File: config.mk
export PLATFORM = ihp-sg13g2
export DESIGN_NAME = id_stage
export DESIGN_NICKNAME = d
export VERILOG_FILES = /design/src/rtl/id_stage.sv
export SDC_FILE = /design/constraint.sdc
export NUM_CORES = 2
export LEC_CHECK = 0
export ABC_AREA = 1
export BUFFER_PORTS_ARGS = -buffer_cell sg13g2_buf_2
export CORE_MARGIN = 17
export CORE_UTILIZATION = 30
export CTS_CLUSTER_DIAMETER = 200
export CTS_CLUSTER_SIZE = 4
export DETAILED_ROUTE_END_ITERATION = 8
export GPL_TIMING_DRIVEN = 0
export SETUP_SLACK_MARGIN = 0.1
export SLEW_MARGIN = 20
export SYNTH_ARGS = -nofsm -noshare
export SYNTH_HDL_FRONTEND = slang
export SYNTH_SLANG_ARGS = --single-unit
export TNS_END_PERCENT = 20
File: constraint.sdc
create_clock -name clk -period 23.6 [get_ports clk]
set_input_delay 2.36 -clock clk [delete_from_list [all_inputs] [get_ports clk]]
set_output_delay 2.36 -clock clk [all_outputs]
set_load 0.01 [all_outputs]
File: src/rtl/id_stage.sv
`default_nettype none
// ============================================================================
// Module   : id_stage
// Brief    : Instruction-decode stage. IF/ID latch, 32x32 register file with
//            write-back bypass, load-use hazard stall, flush bubble and a
//            registered ID/EX bundle.
// Revision : 1.0 - initial release
// ============================================================================
module id_stage #(
    parameter int          PC_W    = 11,
    parameter int          DATA_W  = 32,
    parameter logic [5:0]  LOAD_OP = 6'h23
) (
    input  logic              clk,
    input  logic              reset,
    input  logic [DATA_W-1:0] inst,
    input  logic [PC_W-1:0]   pc,
    input  logic              flush,
    input  logic              ex_mem_read,
    input  logic [4:0]        ex_rt,
    input  logic              wb_en,
    input  logic [4:0]        wb_addr,
    input  logic [DATA_W-1:0] wb_data,
    output logic              stall,
    output logic              id_valid,
    output logic [PC_W-1:0]   id_pc,
    output logic [5:0]        id_opcode,
    output logic [4:0]        id_rs_addr,
    output logic [4:0]        id_rt_addr,
    output logic [4:0]        id_rd_addr,
    output logic [DATA_W-1:0] id_rs_data,
    output logic [DATA_W-1:0] id_rt_data,
    output logic [DATA_W-1:0] id_imm,
    output logic              id_mem_read
);

    localparam int c_NUM_REGS = 32;

    // IF/ID latch
    logic [DATA_W-1:0] r_inst;
    logic [PC_W-1:0]   r_pc;
    logic              r_valid;

    // Register file
    logic [DATA_W-1:0] r_regs [c_NUM_REGS];

    // ID/EX bundle
    logic              r_id_valid;
    logic [PC_W-1:0]   r_id_pc;
    logic [5:0]        r_id_opcode;
    logic [4:0]        r_id_rs_addr;
    logic [4:0]        r_id_rt_addr;
    logic [4:0]        r_id_rd_addr;
    logic [DATA_W-1:0] r_id_rs_data;
    logic [DATA_W-1:0] r_id_rt_data;
    logic [DATA_W-1:0] r_id_imm;
    logic              r_id_mem_read;

    // Decode of the latched instruction
    logic [5:0]        w_opcode;
    logic [4:0]        w_rs_addr;
    logic [4:0]        w_rt_addr;
    logic [4:0]        w_rd_addr;
    logic [15:0]       w_imm16;
    logic [DATA_W-1:0] w_imm;
    logic [DATA_W-1:0] w_rs_data;
    logic [DATA_W-1:0] w_rt_data;
    logic              w_hazard;
    logic              w_stall;
    logic              w_issue;

    assign w_opcode  = r_inst[31:26];
    assign w_rs_addr = r_inst[25:21];
    assign w_rt_addr = r_inst[20:16];
    assign w_rd_addr = r_inst[15:11];
    assign w_imm16   = r_inst[15:0];
    assign w_imm     = {{(DATA_W-16){w_imm16[15]}}, w_imm16};

    // r0 is hard-wired to zero; a same-cycle write-back is forwarded so the
    // operand never sees the stale register value.
    assign w_rs_data = (w_rs_addr == 5'd0)                   ? '0      :
                       (wb_en && (wb_addr == w_rs_addr))     ? wb_data :
                                                               r_regs[w_rs_addr];
    assign w_rt_data = (w_rt_addr == 5'd0)                   ? '0      :
                       (wb_en && (wb_addr == w_rt_addr))     ? wb_data :
                                                               r_regs[w_rt_addr];

    // Load-use: the load in EX produces its result too late for this
    // instruction, so hold it one cycle. A flush kills it anyway.
    assign w_hazard = r_valid & ex_mem_read & (ex_rt != 5'd0) &
                      ((ex_rt == w_rs_addr) | (ex_rt == w_rt_addr));
    assign w_stall  = w_hazard & ~flush;
    assign w_issue  = r_valid & ~flush & ~w_stall;

    assign stall = w_stall;

    always_ff @(posedge clk or posedge reset) begin
        if (reset) begin
            r_inst  <= '0;
            r_pc    <= '0;
            r_valid <= 1'b0;
        end else if (flush) begin
            r_inst  <= '0;
            r_valid <= 1'b0;
        end else if (!w_stall) begin
            r_inst  <= inst;
            r_pc    <= pc;
            r_valid <= 1'b1;
        end
    end

    always_ff @(posedge clk or posedge reset) begin
        if (reset) begin
            for (int i = 0; i < c_NUM_REGS; i++) begin
                r_regs[i] <= '0;
            end
        end else if (wb_en && (wb_addr != 5'd0)) begin
            r_regs[wb_addr] <= wb_data;
        end
    end

    // Bubbles are fully zeroed so downstream never sees stale fields.
    always_ff @(posedge clk or posedge reset) begin
        if (reset) begin
            r_id_valid    <= 1'b0;
            r_id_pc       <= '0;
            r_id_opcode   <= '0;
            r_id_rs_addr  <= '0;
            r_id_rt_addr  <= '0;
            r_id_rd_addr  <= '0;
            r_id_rs_data  <= '0;
            r_id_rt_data  <= '0;
            r_id_imm      <= '0;
            r_id_mem_read <= 1'b0;
        end else if (!w_issue) begin
            r_id_valid    <= 1'b0;
            r_id_pc       <= '0;
            r_id_opcode   <= '0;
            r_id_rs_addr  <= '0;
            r_id_rt_addr  <= '0;
            r_id_rd_addr  <= '0;
            r_id_rs_data  <= '0;
            r_id_rt_data  <= '0;
            r_id_imm      <= '0;
            r_id_mem_read <= 1'b0;
        end else begin
            r_id_valid    <= 1'b1;
            r_id_pc       <= r_pc;
            r_id_opcode   <= w_opcode;
            r_id_rs_addr  <= w_rs_addr;
            r_id_rt_addr  <= w_rt_addr;
            r_id_rd_addr  <= w_rd_addr;
            r_id_rs_data  <= w_rs_data;
            r_id_rt_data  <= w_rt_data;
            r_id_imm      <= w_imm;
            r_id_mem_read <= (w_opcode == LOAD_OP);
        end
    end

    assign id_valid    = r_id_valid;
    assign id_pc       = r_id_pc;
    assign id_opcode   = r_id_opcode;
    assign id_rs_addr  = r_id_rs_addr;
    assign id_rt_addr  = r_id_rt_addr;
    assign id_rd_addr  = r_id_rd_addr;
    assign id_rs_data  = r_id_rs_data;
    assign id_rt_data  = r_id_rt_data;
    assign id_imm      = r_id_imm;
    assign id_mem_read = r_id_mem_read;

endmodule
`default_nettype wire
== Word level (Yosys, flattened, before mapping) ==
Cells that the tools add are included.

* Add/subtract/negate cells: 0
* Multiply operators: 0
* Divide/modulo/power cells: 0
* Order comparisons: 4
* Muxes and demuxes: 27
* Shift-type cells: 0
* Bitwise logic cells: 12
* Equality and inequality tests: 6
* Reductions and logical operators: 9

{| class="wikitable"
|+ Operators with widths
! kind !! count
|-
| 1024-bit bitwise mux || 1
|-
| 32-bit 2-to-1 mux || 14
|-
| 32-bit binary-select mux with 5-bit select || 2
|-
| 32-bit demux with 5-bit select || 1
|-
| 5-bit equality test || 4
|-
| 6-bit >= comparator (second input constant) || 3
|-
| 5-bit inverter with 6-bit output || 3
|-
| 5-bit 2-to-1 mux || 3
|-
| 11-bit 2-to-1 mux || 1
|-
| 5-bit zero test || 2
|-
| 5-bit nonzero test || 2
|-
| 1-bit bitwise AND || 6
|-
| 6-bit equality test (second input constant) || 1
|-
| 6-bit by 1-bit less-than comparator with 1-bit output (second input constant) || 1
|-
| 6-bit 2-to-1 mux || 1
|-
| 1-bit logical AND || 4
|-
| 1-bit 2-to-1 mux || 4
|-
| 2-bit != test (second input constant) || 1
|-
| 1-bit inverter || 2
|-
| 2-bit AND reduction || 1
|-
| 1-bit OR || 1
|}

* Latch bits: 0
* ROM bits: 0
* Input bits: 90
* Register bits after elaboration: 1198
* Memories kept: 0
* Bits in writable memories: 0

== Longest topological paths before layout ==
* Word-level depth: 7
* Gate-level depth with buffers: 15
* Depth with buffers taken out: 11

== Least setup slack after synthesis ==
No wires, ideal clock.

* Kind: in2out
* Start point: in ex_rt[0]
* End point: out stall
* Stages on the path: 9
* Path slack: 18267 ps
* Buffers on the path: 2
* Arrival: 2973 ps
* Path through: xnor2_1 -> nand2_1 -> nor2_1 -> nand2_1 -> nand2_2 -> nand2_2 -> buf_8 -> buf_1 -> inv_1

* Word-level cells in the longest chain between the ends: 4
* Elaborated cells on any way between the ends: 7
* Classes of those cells: eq/ne: 2; bitwise: 4; reduce/logical: 1

{| class="wikitable"
|+ RTL lines
! element !! line !! source
|-
| start: declaration || 20 || <nowiki>input logic [4:0] ex_rt,</nowiki>
|-
| 5-bit equality test / 5-bit nonzero test (equally long branches) || 91, 90 ||
|-
| 1-bit OR / 1-bit bitwise AND (equally long branches) || 91, 90 ||
|-
| 1-bit bitwise AND * || 90 || <nowiki>assign w_hazard = r_valid & ex_mem_read & (ex_rt != 5'd0) &</nowiki>
|-
| 1-bit bitwise AND * || 92 || <nowiki>assign w_stall = w_hazard & ~flush;</nowiki>
|-
| end: declaration || 24 || <nowiki>output logic stall,</nowiki>
|}

Every way passes the cells marked *; elsewhere a longest branch is shown, timed or not.

== Final worst setup path ==
* Start point: in flush
* End point: out stall

* Word-level cells in the longest chain between the ends: 2

{| class="wikitable"
|+ RTL lines
! element !! line !! source
|-
| start: declaration || 18 || <nowiki>input logic flush,</nowiki>
|-
| 1-bit inverter (no line) || - ||
|-
| 1-bit bitwise AND || 92 ||
|}

Every way passes these cells.

==> results.env <==
ROUTE.FINAL.WIRE_LENGTH_UM=584600
DRV_FANOUT=2
POSTCTSSETUPREPAIRBUFS=0
HOLD_PATH.CLASS='reg -> reg'
CELLPOWERDENSITY_nW_PER_UM2=51.40
AREAGROWTHSYNTHTOFINISH_PCT=22.60
GRT_PASS1_VIAS=70366
DETAIL_ROUTE.DRC_VIOLATIONS=0
LARGEST_NET_DEGREE_AT_THE_START_OF_GLOBAL_ROUTING=17
TIMING.CRITICAL_PATH.TO_TYPE='output port'
WORST_SLACK_NS=17.72
GLOBAL_ROUTE.USAGE.TOTAL_PCT=16.28
RUN_STATUS='finished with violations'
YOSYSWARNINGCOUNT=1
FLOORPLAN.DIE_AREA_UM2=441800
FP.DIEH_UM=664.6
DIE-WIDTH_UM=664.6
CRITICAL_PATH_ARRIVAL_NS=3.52
TRITONCTS='built'
TIMING.FINAL.MAX_SLEW_VIOLATIONS=0
SYNTH-SEQ-AREA-SHARE_PCT=47.01
RELSLEWSLACK_PCT=67.60
MAX_SLEW.WORST_PIN.SLEW_NS=0.8123
PLACEMENT.SETUP.WORST_SLACK_NS=17.74
IO_PINS=221
POSTSYNTHCELLCOUNT=8308
CLOCKPOWERSHARE_PCT=45.1
TIMING.CRITICAL_PATH.SLOWEST_CELL_DELAY_NS=0.25
GRT_ANTENNA_BEFORE_REPAIR=3
CRITICAL-PATH-TOP-DELAY-FAMILY='buffers and inverters'
CPMAXSTAGEDELAYCELL='buf_1'
PORT-BUFFER-COUNT=215
NET_SW_SHARE_PCT=22.78
TAPS=0
GR-TOTAL-OVERFLOW=0
VIOLATIONS='fanout limit'
LAYOUT_MIN_CYCLE_TIME_NS=5.884
CRITICALPATHCATEGORY='in -> out'
TIMING.CLOCK.SKEW_NS=0.03631
MAXCAPVIOLCOUNT=0
YOSYSTOPAREACELL='dfrbpq_1'
ROUTE.DETAILED.VIAS_PER_INST=8.046
GRT_SETUP_UNREPAIRED='no'
CLOCK_SINKS=1145
POST-ROUTE-CELL-AREA_UM2=146300
STATIC-LEAKAGE-POWER_nW=16680
WORSTPATHMAXFANOUT=8
DP_HPWL_UM=473200
YOSYSUNIQUECELLTYPES=26
CLK-INSERTION-DELAY-LATE_NS=0.47
WORST-ENDPOINT-REQUIRED_NS=21.24
FMAX_MHz=170.0
POST_ROUTE_CELLS_DRIVE_ABOVE_1_SHARE_PCT=13.72
HOLD_VIOL=0
INITIAL_UTILIZATION_PCT=30.17
COMB_POWER_SHARE_PCT=12.2
DR.FIRST_ITER.DRC_COUNT=13503
FINAL-SETUP-VIOL-COUNT=0
CRITPATHLAUNCHTYPE='input port'
WORSTPATHCELLLIST='buf_2, nor2_2, nand2_1, a21oi_1, nand2_2, buf_8, buf_1, buf_1, inv_1, buf_2'
SEQ_POWER_SHARE_PCT=42.8
FINAL_NET_COUNT=9916
SWITCHING_POWER_mW=1.713
POWER.INTERNAL_mW=5.790
CTS_RESIZED=0
STANDARD_CELL_AREA_AFTER_DETAILED_PLACEMENT_UM2=128000
CTS_BUFFER_DEPTH=4
SYN_AVG_CELL_AREA_UM2=14.36
VIAS=79383
CLKSLEWWORSTSETUPHOLDPATHS_NS=0.02
DRTPASS1ITERATIONS=9
SETUP_TNS_NS=0
FINAL_MIN_PERIOD_OVER_CLOCK_PERIOD_PCT=24.93
TOP_POST_SYNTHESIS_CELLS_BY_AREA='dfrbpq_1 (47%), nand2_1 (13%), o21ai_1 (12%)'
WORSTPATHBUFFERINVERTERCOUNT=6
GLOBALPLACE.CONGESTION=0.6928
SYNTHDOMINANTCELLAREASHARE_PCT=47.01
WL_PER_CELL_UM=59.25
MAPPEDNETLISTAREA_UM2=119300
LEVEL_COUNT_OF_THE_CLOCK_H_TREE=6
FP.COREAREA_UM2=395500
SYNTH_NETS=8398
PEAKVDDDROP_uV=3015
ANT_NETS=0
CTS-BUFFERS-INSERTED=368
CTS_HOLD_BUFFERS=0
SYNTH_SEQ_CELLS=1145
GRT_PASS1_WL_UM=752000
ROW_COUNT=166
CLK_TREE_ROOT_CELL='buf_16'
-- worst reg2reg max path: cells and delay by family (launching register included) --
family | cells | stage delay, ns
AOI/OAI and AO/OA | 1 | 0.11
buffers and inverters | 10 | 3.22
DFF | 1 | 0.21
and+or+nand+nor | 4 | 0.70
-- per-layer routing --
metal	global-route usage (%)	wire, um	share of wire (%)	vias to the layer above
Metal2	29.97	186300	32	35791
Metal3	26.05	240000	41	9446
Metal1	-	-	-	31390
Metal4	7.818	119400	20	2756
Metal5	2.106	38950	6.7	-
-- cells by family after synthesis --
group | Yosys count | synth area share (%)
flops | 1145 | 47.01
compound gates | 2460 | 18.91
simple gates | 3271 | 21.40
mux | 1 | 0.01521
xor+xnor | 16 | 0.1947
buf+inv | 1415 | 12.46
-- power groups by stage --
stage	Clock (mW)	Combinational, mW	Sequential (mW)
final	3.39	0.915	3.21
after global routing	3.43	0.938	3.23
after CTS	3.34	0.853	3.20
after detailed placement	0	0.847	3.21
after global placement	0	0.764	3.49
after floorplan	0	0.486	3.36
-- worst paths after layout --
kind,from,slack (ns),cells past startpoint,to
setup / recovery,flush,17.72,10,stall
hold / removal,r_inst[9],0.28,2,id_imm[9]
setup reg to reg,r_inst[21],19.21,15,id_rs_data[29]
hold reg to reg,r_inst[9],0.28,2,id_imm[9]
max in group asynchronous,reset,19.42,9,r_regs[104]
min in group asynchronous,reset,2.79,4,r_regs[259]
-- state kept, by name (all words and copies together) (netlist names) --
signal	flops
r_regs	992
id_rs_data	32
id_rt_data	32
r_inst	32
id_imm	12
id_pc	11
r_pc	11
id_opcode	6
id_rs_addr	5
id_rt_addr	5
id_rd_addr	4
id_mem_read	1
id_valid	1
r_valid	1
-- layout by cell type (no fill, tap or decap), types with 7 or more instances in the layout --
master | synthesis | final
nor3_1 | 15 | 15
a21oi_1 | 775 | 775
nand2b_1 | 90 | 90
inv_4 | 9 | 9
dfrbpq_1 | 1145 | 1145
nand2_1 | 2148 | 2148
xor2_1 | 9 | 9
buf_8 | 179 | 179
inv_1 | 608 | 609
o21ai_1 | 1546 | 1546
xnor2_1 | 7 | 7
buf_2 | 163 | 378
nor2_1 | 258 | 258
nor2b_1 | 76 | 76
nor3_2 | 8 | 8
buf_16 | 8 | 409
buf_1 | 138 | 1071
nand3_1 | 616 | 616
inv_2 | 14 | 15
antennanp | 0 | 7
nor2_2 | 48 | 48
buf_4 | 296 | 296
a22oi_1 | 139 | 139
-- synth_stat cells --
library cell  number
a21oi_1          775
a22oi_1          139
buf_1            138
buf_16             8
buf_2            163
buf_4            296
buf_8            179
dfrbpq_1        1145
inv_1            608
inv_2             14
inv_4              9
mux2_1             1
nand2_1         2148
nand2_2            6
nand2b_1          90
nand3_1          616
nand3b_1           1
nor2_1           258
nor2_2            48
nor2b_1           76
nor3_1            15
nor3_2             8
nor4_2             5
o21ai_1         1546
xnor2_1            7
xor2_1             9
-- final cells by class --
type / count / area, um2
antenna: 7 / 38.10
buffer: 784 / 11360
clock buffer: 401 / 18190
clock inverter: 2 / 12.70
fill: 24775 / 249200
inverter: 631 / 3509
multi-input combinational: 5748 / 48350
sequential: 1145 / 56090
timing repair buffer: 1148 / 8722
-- per-stage QoR --
stage / std cells / util (%) / hold slack, ns / total power [mW]
after detailed placement: 9456 / 32.38 / 0.2692 / 4.061
after global routing: 9859 / 36.98 / 0.2787 / 7.598
after CTS: 9859 / 36.98 / 0.2662 / 7.393
final: 9866 / 36.99 / 0.2768 / 7.519
after floorplan: 8308 / - / 0.2557 / 3.847
after global placement: 8523 / 30.66 / 0.2669 / 4.258
(Power assumes the default switching activity.)
